==> src/rtl/riscv_mem_pkg.sv <==
// riscv_mem_pkg: shared definitions for the data memory unit.
// Holds the RV32 load/store funct3 codes, the fault codes reported with a
// response, the FSM state type, the latched request record and the
// load-data extension helper.
`timescale 1ns/1ps
package riscv_mem_pkg;

  // Load funct3 codes
  localparam logic [2:0] F3_LB  = 3'b000;
  localparam logic [2:0] F3_LH  = 3'b001;
  localparam logic [2:0] F3_LW  = 3'b010;
  localparam logic [2:0] F3_LBU = 3'b100;
  localparam logic [2:0] F3_LHU = 3'b101;

  // Store funct3 codes
  localparam logic [2:0] F3_SB = 3'b000;
  localparam logic [2:0] F3_SH = 3'b001;
  localparam logic [2:0] F3_SW = 3'b010;

  // Fault codes
  localparam logic [1:0] FAULT_NONE       = 2'd0;
  localparam logic [1:0] FAULT_MISALIGNED = 2'd1;
  localparam logic [1:0] FAULT_RANGE      = 2'd2;
  localparam logic [1:0] FAULT_SIZE       = 2'd3;

  typedef enum logic [1:0] {
    IDLE = 2'd0,
    WAIT = 2'd1,
    RESP = 2'd2
  } state_t;

  typedef struct packed {
    logic        write;
    logic [2:0]  funct3;
    logic [31:0] address;
    logic [31:0] write_data;
  } mem_req_t;

  // Pick the addressed byte/half out of a word and extend it per funct3.
  function automatic logic [31:0] load_extend(input logic [31:0] word,
                                              input logic [2:0]  funct3,
                                              input logic [1:0]  offset);
    logic [7:0]  b;
    logic [15:0] h;
    logic [31:0] r;
    case (offset)
      2'd0:    b = word[7:0];
      2'd1:    b = word[15:8];
      2'd2:    b = word[23:16];
      2'd3:    b = word[31:24];
      default: b = 8'h00;
    endcase
    h = offset[1] ? word[31:16] : word[15:0];
    case (funct3)
      F3_LB:   r = {{24{b[7]}}, b};
      F3_LH:   r = {{16{h[15]}}, h};
      F3_LW:   r = word;
      F3_LBU:  r = {24'h000000, b};
      F3_LHU:  r = {16'h0000, h};
      default: r = 32'h0000_0000;
    endcase
    return r;
  endfunction

endpackage

==> src/rtl/dm_byte_lane_ram.sv <==
// dm_byte_lane_ram: DEPTH_WORDS x 32-bit storage, byte-lane writes.
// Ports:
//   clock      - write clock
//   addr       - word index (shared by read and write)
//   we         - write strobe
//   be         - per-byte lane enables, bit i -> bits [8i+7:8i]
//   write_data - lane-aligned write data
//   read_data  - asynchronous read of the word at addr
// Contents are not reset.
`timescale 1ns/1ps
module dm_byte_lane_ram #(
  parameter int DEPTH_WORDS = 64,
  localparam int AW = $clog2(DEPTH_WORDS)
) (
  input  logic          clock,
  input  logic [AW-1:0] addr,
  input  logic          we,
  input  logic [3:0]    be,
  input  logic [31:0]   write_data,
  output logic [31:0]   read_data
);

  logic [31:0] mem [DEPTH_WORDS];

  always_ff @(posedge clock) begin
    if (we) begin
      for (int i = 0; i < 4; i++) begin
        if (be[i]) mem[addr][8*i +: 8] <= write_data[8*i +: 8];
      end
    end
  end

  assign read_data = mem[addr];

endmodule

==> src/rtl/data_memory_unit.sv <==
// data_memory_unit: handshaked RV32 load/store data memory.
// Ports:
//   clock, reset_n          - clock, synchronous active-low reset
//   req_valid/req_ready     - request handshake
//   req_write, req_funct3   - store/load and RV32 size/sign code
//   req_address             - byte address
//   req_write_data          - right-aligned store data
//   resp_valid/resp_ready   - response handshake
//   resp_read_data          - extended load data (0 for stores/faults)
//   resp_fault(_code)       - rejection flag and reason
// A request is latched in IDLE, optionally delayed in WAIT, and completed in
// RESP. The first RESP edge commits the store / captures the load data and
// raises resp_valid; the fields are then held until the handshake.
`timescale 1ns/1ps
module data_memory_unit
  import riscv_mem_pkg::*;
#(
  parameter int DEPTH_WORDS = 64,
  parameter int WAIT_CYCLES = 0
) (
  input  logic        clock,
  input  logic        reset_n,
  input  logic        req_valid,
  output logic        req_ready,
  input  logic        req_write,
  input  logic [2:0]  req_funct3,
  input  logic [31:0] req_address,
  input  logic [31:0] req_write_data,
  output logic        resp_valid,
  input  logic        resp_ready,
  output logic [31:0] resp_read_data,
  output logic        resp_fault,
  output logic [1:0]  resp_fault_code
);

  localparam int AW = $clog2(DEPTH_WORDS);

  state_t      state;
  logic [3:0]  count;
  mem_req_t    req_q;
  logic [1:0]  fault_code;
  logic [3:0]  lane_be;
  logic [31:0] lane_data;
  logic [31:0] ram_rdata;
  logic        ram_we;

  // Gated with reset so the unit never advertises readiness while held in reset.
  assign req_ready = (state == IDLE) && reset_n;

  // Fault classification of the latched request, highest priority first.
  always_comb begin
    logic illegal;
    logic misaligned;
    logic out_range;
    fault_code = FAULT_NONE;
    if (req_q.write) begin
      illegal = !(req_q.funct3 inside {F3_SB, F3_SH, F3_SW});
    end else begin
      illegal = !(req_q.funct3 inside {F3_LB, F3_LH, F3_LW, F3_LBU, F3_LHU});
    end
    misaligned = ((req_q.funct3[1:0] == 2'b01) && req_q.address[0]) ||
                 ((req_q.funct3[1:0] == 2'b10) && (req_q.address[1:0] != 2'b00));
    out_range  = req_q.address[31:2] >= 30'(DEPTH_WORDS);
    if (illegal) begin
      fault_code = FAULT_SIZE;
    end else if (misaligned) begin
      fault_code = FAULT_MISALIGNED;
    end else if (out_range) begin
      fault_code = FAULT_RANGE;
    end else begin
      fault_code = FAULT_NONE;
    end
  end

  // Store lane steering: replicate the data and enable only addressed lanes.
  always_comb begin
    lane_be   = 4'b0000;
    lane_data = req_q.write_data;
    case (req_q.funct3)
      F3_SB: begin
        lane_be   = 4'b0001 << req_q.address[1:0];
        lane_data = {4{req_q.write_data[7:0]}};
      end
      F3_SH: begin
        lane_be   = req_q.address[1] ? 4'b1100 : 4'b0011;
        lane_data = {2{req_q.write_data[15:0]}};
      end
      F3_SW: begin
        lane_be   = 4'b1111;
        lane_data = req_q.write_data;
      end
      default: begin
        lane_be   = 4'b0000;
        lane_data = req_q.write_data;
      end
    endcase
  end

  // The commit edge is the first RESP cycle, before resp_valid is raised.
  assign ram_we = (state == RESP) && !resp_valid && req_q.write &&
                  (fault_code == FAULT_NONE);

  dm_byte_lane_ram #(.DEPTH_WORDS(DEPTH_WORDS)) u_ram (
    .clock      (clock),
    .addr       (req_q.address[AW+1:2]),
    .we         (ram_we),
    .be         (lane_be),
    .write_data (lane_data),
    .read_data  (ram_rdata)
  );

  // Request/response FSM with registered response fields.
  always_ff @(posedge clock) begin
    if (!reset_n) begin
      state           <= IDLE;
      count           <= 4'd0;
      req_q           <= '0;
      resp_valid      <= 1'b0;
      resp_read_data  <= 32'h0000_0000;
      resp_fault      <= 1'b0;
      resp_fault_code <= FAULT_NONE;
    end else begin
      case (state)
        IDLE: begin
          if (req_valid) begin
            req_q <= '{write: req_write, funct3: req_funct3,
                       address: req_address, write_data: req_write_data};
            if (WAIT_CYCLES > 0) begin
              state <= WAIT;
              count <= 4'(WAIT_CYCLES - 1);
            end else begin
              state <= RESP;
            end
          end
        end
        WAIT: begin
          if (count == 4'd0) state <= RESP;
          else               count <= count - 4'd1;
        end
        RESP: begin
          if (!resp_valid) begin
            resp_valid      <= 1'b1;
            resp_fault      <= (fault_code != FAULT_NONE);
            resp_fault_code <= fault_code;
            resp_read_data  <= (req_q.write || (fault_code != FAULT_NONE)) ?
                               32'h0000_0000 :
                               load_extend(ram_rdata, req_q.funct3, req_q.address[1:0]);
          end else if (resp_ready) begin
            resp_valid <= 1'b0;
            state      <= IDLE;
          end
        end
        default: state <= IDLE;
      endcase
    end
  end

endmodule

==> config.mk <==
export PLATFORM = asap7
export DESIGN_NAME = data_memory_unit
export DESIGN_NICKNAME = d
export VERILOG_FILES = /design/src/rtl/riscv_mem_pkg.sv /design/src/rtl/dm_byte_lane_ram.sv /design/src/rtl/data_memory_unit.sv
export SDC_FILE = /design/constraint.sdc
export NUM_CORES = 2
export LEC_CHECK = 0
export BUFFER_PORTS_ARGS = -buffer_cell BUFx3_ASAP7_75t_R
export CAP_MARGIN = 5
export CORE_UTILIZATION = 56
export CORNER = TC
export CTS_CLUSTER_DIAMETER = 10
export DETAILED_ROUTE_END_ITERATION = 7
export GPL_TIMING_DRIVEN = 0
export PLACE_DENSITY_LB_ADDON = 0.12
export SLEW_MARGIN = 20
export SYNTH_ARGS = -nofsm -noshare
export SYNTH_HDL_FRONTEND = slang
export SYNTH_SLANG_ARGS = --single-unit
==> constraint.sdc <==
# times in ps, capacitances in fF
create_clock -name clock -period 630 [get_ports clock]
set_input_delay 94.5 -clock clock [delete_from_list [all_inputs] [get_ports clock]]
set_output_delay 94.5 -clock clock [all_outputs]
set_load 0.5 [all_outputs]
-- Word-level counts from Yosys, hierarchy flattened
Memory sizes are Yosys's and may differ from the RTL's. A register that Yosys moved wholly into a read port is not among the register bits.
Index checks and enable logic that the tools add are counted.
- output and inout bits: 37
- input bits: 72
- logic and storage cells: 87
- flip-flop bits (word level): 110
- memories: 1
- RAM bits: 2048
- equal/unequal tests: 15
- add/subtract/negate cells: 1
- bitwise gates (word level): 2
- reduce and logical (&&, ||, !) cells: 24
- shifts and indexed selects: 1
- multiplexer cells: 32
- magnitude comparators: 1
- memories (name ; depth ; width ; read ports ; clocked after memory_dff ; wr ports ; line ; RTL):
    u_ram.mem ; 64 ; 32 ; 1 ; 1 ; 1 ; dm_byte_lane_ram.sv:23 ; logic [31:0] mem [DEPTH_WORDS];
- operators with widths (cell ; number):
    $pmux 32 s5 ; 1
    $pmux 32 s2 ; 1
    $mux 32 ; 1
    $pmux 8 s4 ; 1
    $ge 30x7->1 const B ; 1
    $mux 16 ; 1
    $mux 1 ; 15
    $mux 2 ; 7
    $mux 6 ; 2
    $pmux 4 s3 ; 1
    $eq 2x2->1 const B ; 4
    $ne 2x2->1 const B ; 4
    $eq 2x1->1 const B ; 3
    $eq 3x3->1 const B ; 2
    $logic_and 1x1->1 ; 6
    $logic_not 2->1 ; 3
    $pmux 2 s3 ; 1
    $reduce_and 2->1 ; 3
    $reduce_bool 5->1 ; 1
    $logic_not 4->1 ; 1
    $mux 4 ; 1
    $reduce_and 4->1 ; 1
    $reduce_bool 2->1 ; 2
    $shl 1x2->4 const A ; 1
    8 further kinds ; 12

-- Logic depth before layout (Yosys ltp)
- depth in word-level cells: 9
- gate-level depth with buffers: 14
- mapped depth without buffers: 9

-- Cells and area by module
From an unflattened synthesis, not the netlist that was laid out.
- cells, all modules: 10201
- area total of the unflattened synthesis: 1412.175 µm²
- modules (own cells, without submodules) (module ; cells an instance ; area each (µm²) ; times used):
    dm_byte_lane_ram ; 9572 ; 1332.743 ; 1
    data_memory_unit ; 629 ; 79.432 ; 1

-- Worst setup path before layout
No wires, ideal clock.
- path kind: reg-to-reg
- start point: register req_q[65] in the netlist's numbering
- end point: memory u_ram.mem[10][31]
- period minus slack after synthesis: 432.4 ps
- path slack: 197.6 ps
- required time: 610.8 ps
- cell stages (with the launch flop): 15
- arrival: 413.2 ps
- cell sequence: DFFHQNx1 > BUFx3 > INVx2 > NAND3x1 > OA211x2 > NAND2x1 > OR4x1 > BUFx6f > AO21x1 > BUFx3 > OR3x1 > BUFx3 > BUFx3 > NAND2x1 > OA21x2
- longest elaborated chain between the ends: 9
- elaborated cells between the ends (all ways): 24
- those cells by class: eq/ne (6); mux (8); reduce/logical (10)
- ends and longest elaborated chain (item ; line ; RTL):
    from (decl) ; data_memory_unit.sv:40 ; mem_req_t req_q;
    from (signal assigned) ; data_memory_unit.sv:126 ; req_q <= '{write: req_write, funct3: req_funct3,
    $eq 3x1->1, or another cell as far along ; data_memory_unit.sv:57, data_memory_unit.sv:59, data_memory_unit.sv:79 ;
    $reduce_bool 5->1, or another cell as far along ; data_memory_unit.sv:59 ; illegal = !(req_q.funct3 inside {F3_LB, F3_LH, F3_LW, F3_LBU, F3_LHU});
    $logic_not 1->1, or another cell as far along ; data_memory_unit.sv:59 ;
    $mux 1 or $mux 2 (tied branches) ; data_memory_unit.sv:56, data_memory_unit.sv:66 ;
    $mux 2 ; data_memory_unit.sv:64 ; if (illegal) begin
    $logic_not 2->1 ; data_memory_unit.sv:101 ; (fault_code == FAULT_NONE);
    $logic_and 1x1->1 ; data_memory_unit.sv:100 ; assign ram_we = (state == RESP) && !resp_valid && req_q.write &&
    $mux 1 ; dm_byte_lane_ram.sv:26 ; if (we) begin
    $mux 1 (implied by the code) ; dm_byte_lane_ram.sv:28 ; if (be[i]) mem[addr][8*i +: 8] <= write_data[8*i +: 8];
    to (decl) ; dm_byte_lane_ram.sv:23 ;
Parallel ways exist; a longest one is shown, timed or not.

==> impl_metrics.env <==
export IMPL_post_place_cells=12300
export IMPL_cp_data_arrival_time_ps=772
export IMPL_violations="setup timing"
export IMPL_die_w_um=53.8
export IMPL_synth_simple_area_share=0.233
export IMPL_final_core_util=0.602
export IMPL_r2r_cells=12
export IMPL_cp_required_ps=737
export IMPL_wl_per_cell_um=5.72
export IMPL_dp_final_hpwl_um=50900
export IMPL_regToRegSetupSlack_ps=-35
export IMPL_multi_input_area_um2=758
export IMPL_drt_iter0_markers=4216
export IMPL_die_h_um=53.8
export IMPL_syn_inst=11700
export IMPL_clockBufferDepth=3
export IMPL_skew_ps=20.3
export IMPL_n_antenna_cell=0
export IMPL_synth_commonest_cells="DFFHQNx1, AO21x1, NAND2x1"
export IMPL_clk_latency_ps=124
export IMPL_num_rows=191
export IMPL_power_uw=9510
export IMPL_worst_setup_path_type="reg -> reg"
export IMPL_viasPerCell=10.5
export IMPL_drt_pass1_iterations=5
export IMPL_area_growth_pct=6.95
export IMPL_ys_seq_area_frac=0.419
export IMPL_fin_ws_ps=-35.1
export IMPL_vias=133000
export IMPL_synth_comb_area_leader="compound AO/OA/AOI/OAI gates"
export IMPL_grt_ovfl_total=0
export IMPL_tightest_slew_ps=213
export IMPL_gp_congestion=0.777
export IMPL_async_reset_ff_frac=0
export IMPL_grt_pass1_wl_um=90200
export IMPL_startpoint_type="register"
export IMPL_syn_area_per_cell_um2=0.129
export IMPL_fillers=13900
export IMPL_grt_max_degree=27
export IMPL_synth_most_common_cell="DFFHQNx1"
export IMPL_first_global_vias=102000
export IMPL_synth_compound_area_frac=0.272
export IMPL_synth_area_um2=1500
export IMPL_fmax_mhz=1500
export IMPL_holdPathStages=2
export IMPL_status="complete, but fails checks"
export IMPL_ys_types=42
export IMPL_synth_area_leader_cell="DFFHQNx1"
export IMPL_cts_made_buffers=121
export IMPL_port_buffers=107
export IMPL_root_buffer="BUFx16f"
export IMPL_hold_viol=0
export IMPL_p_leak_uw=1.73
export IMPL_start_util=0.563
export IMPL_finalCriticalPeriod_ps=665
export IMPL_rr_endpoint="resp_read_data[19]"
export IMPL_drc=0
export IMPL_post_route_period_util=1.06
export IMPL_place_area_um2=1530
export IMPL_hp_start="req_address[4]"
export IMPL_die_area_um2=2890
export IMPL_endpoint_kind="register"
export IMPL_syn_nets=11700
export IMPL_drt_wl_total_um=72300
export IMPL_grt_total_usage=0.285
export IMPL_vdd_ir_drop_worst_mv=3.78
export IMPL_clk_pin_slew_ps=17
export IMPL_power_density_nw_per_um2=5920
export IMPL_synthXorXnorAreaFrac=0
export IMPL_synth_top_cells_by_area="DFFHQNx1, AO21x1, NAND2x1, OA21x2, AND2x2"
export IMPL_rsz0062_at_grt="false"
export IMPL_ant_nets=0
export IMPL_cts_tree="built"
export IMPL_synthFlopType="DFFHQNx1"
export IMPL_drive_gt1_frac=0.347
export IMPL_final_cells=12600
export IMPL_setup_viol=19
export IMPL_slew_viol_final=0
export IMPL_critPathMaxFanout=10
export IMPL_hold_class="in -> reg"
export IMPL_core_um2=2670
export IMPL_clock_sinks=2159
export IMPL_ys_warn_count=1
export IMPL_ys_ff_latch=2159
export IMPL_nNetsFinal=12000
export IMPL_synthAdderAreaFrac=0
export IMPL_drv_cap=0
export IMPL_htreeDepth=3
export IMPL_seqCellArea_um2=630
export IMPL_final_cell_area_um2=1610
export IMPL_hold_end="req_q[36]"
export IMPL_num_io_pins=109
export IMPL_slew_limit_headroom=0.333
export IMPL_synth_top_cell_area_share=0.419
-- cell usage in the layout (no fill, tap or decap), drive strengths merged --
cell / instances
CKINVDC: 10
AOI221: 3
OA21: 896
AOI21: 498
OAI22: 18
NAND2: 1287
OR3: 318
AND4: 34
BUF: 1508
AO221: 55
OR4: 31
AND3: 350
OA211: 572
OA221: 24
INV: 497
AO21: 1538
AO32: 7
NAND3: 1
OA22: 2
OA33: 16
AO33: 10
AO22: 81
DFFHQN: 2159
AOI211: 16
AO222: 14
NOR2: 868
AND2: 1007
OA31: 4
AO211: 1
OA222: 7
OR2: 59
AND5: 3
OR5: 2
AOI22: 6
OAI21: 145
-- kinds of logic (layout without fill, tap and decap cells) --
logic type | count (synthesis) | in the layout
compound gates | 3913 | 3913
flops | 2159 | 2159
simple gates | 3960 | 3960
buf+inv | 1620 | 2015
-- repair_timing --
action                                 4_1_cts  5_1_grt
setup endpoints to repair                   14       12
gates resized for setup                     13       14
endpoints found under the hold margin       67        0
setup buffers                                1        0
hold buffers                                66        0
-- report_power, final --
| group | switching (uW) | internal (uW) | leakage, uW |
|---|---|---|---|
| logic | 1070 | 347 | 1.16 |
| clock network | 1620 | 2400 | 0.113 |
| registers | 11.8 | 4060 | 0.459 |
| total | 2710 | 6800 | 1.73 |
-- per-stage QoR --
stage	hold slack (ps)	TNS (ps)	worst slack (ps)
2_1_floorplan	50.4	0	198
3_3_place_gp	51.6	-201	-47.9
3_5_place_dp	52.3	-199	-49.2
4_1_cts	1.18	0	0.990
5_1_grt	10.5	0	0.592
6_report	12.6	-357	-35.1
-- final cells by class --
class / count / area share
flip-flops and latches: 2159 / 0.392
plain buffers: 1159 / 0.0587
multi-input cells: 7873 / 0.472
inverters: 460 / 0.0126
clock buffers: 175 / 0.0411
clock inverters: 47 / 0.00431
well taps: 575 / 0.0104
repair buffers: 174 / 0.00892
-- layer usage --
metal  vias up  global-route usage  routed length [um]
M7           -            0.000361                  61
M6          54             0.00246                 720
M5         716               0.176                7780
M4        4688               0.233               16800
M3       18100               0.502               29400
M2       69400               0.517               17500
M1       39800                   -                   -
-- flip-flops by register name, indices dropped and copies added (netlist names), named ones only --
register / flops
u_ram.mem: 2048
resp_fault_code: 2
state: 1
resp_read_data: 32
req_q: 68
resp_valid: 1
resp_fault: 1
-- worst max-delay path, stage by stage (launching register included) --
cell,delay (ps)
DFFHQNx1,53
BUFx6f,26
INVx2,14
BUFx2,47
BUFx2,72
BUFx2,70
BUFx2,82
OAI21x1,34
OA211x2,49
OA33x2,53
AND3x1,28
OR4x1,38
OA211x2,36
-- worst max-delay path by stage --
stage               slack (ps)  startpoint                  to  depth (start not counted)
floorplan                  198   req_q[65]   u_ram.mem[10][31]                         14
global placement           -48    register   resp_read_data[5]                         13
detailed placement         -49    register   resp_read_data[5]                         13
CTS                          1    register   resp_read_data[6]                         12
global route               0.6    register   resp_read_data[6]                         13
finish                     -35    register  resp_read_data[19]                         12
Power figures use the tool's default switching activity.
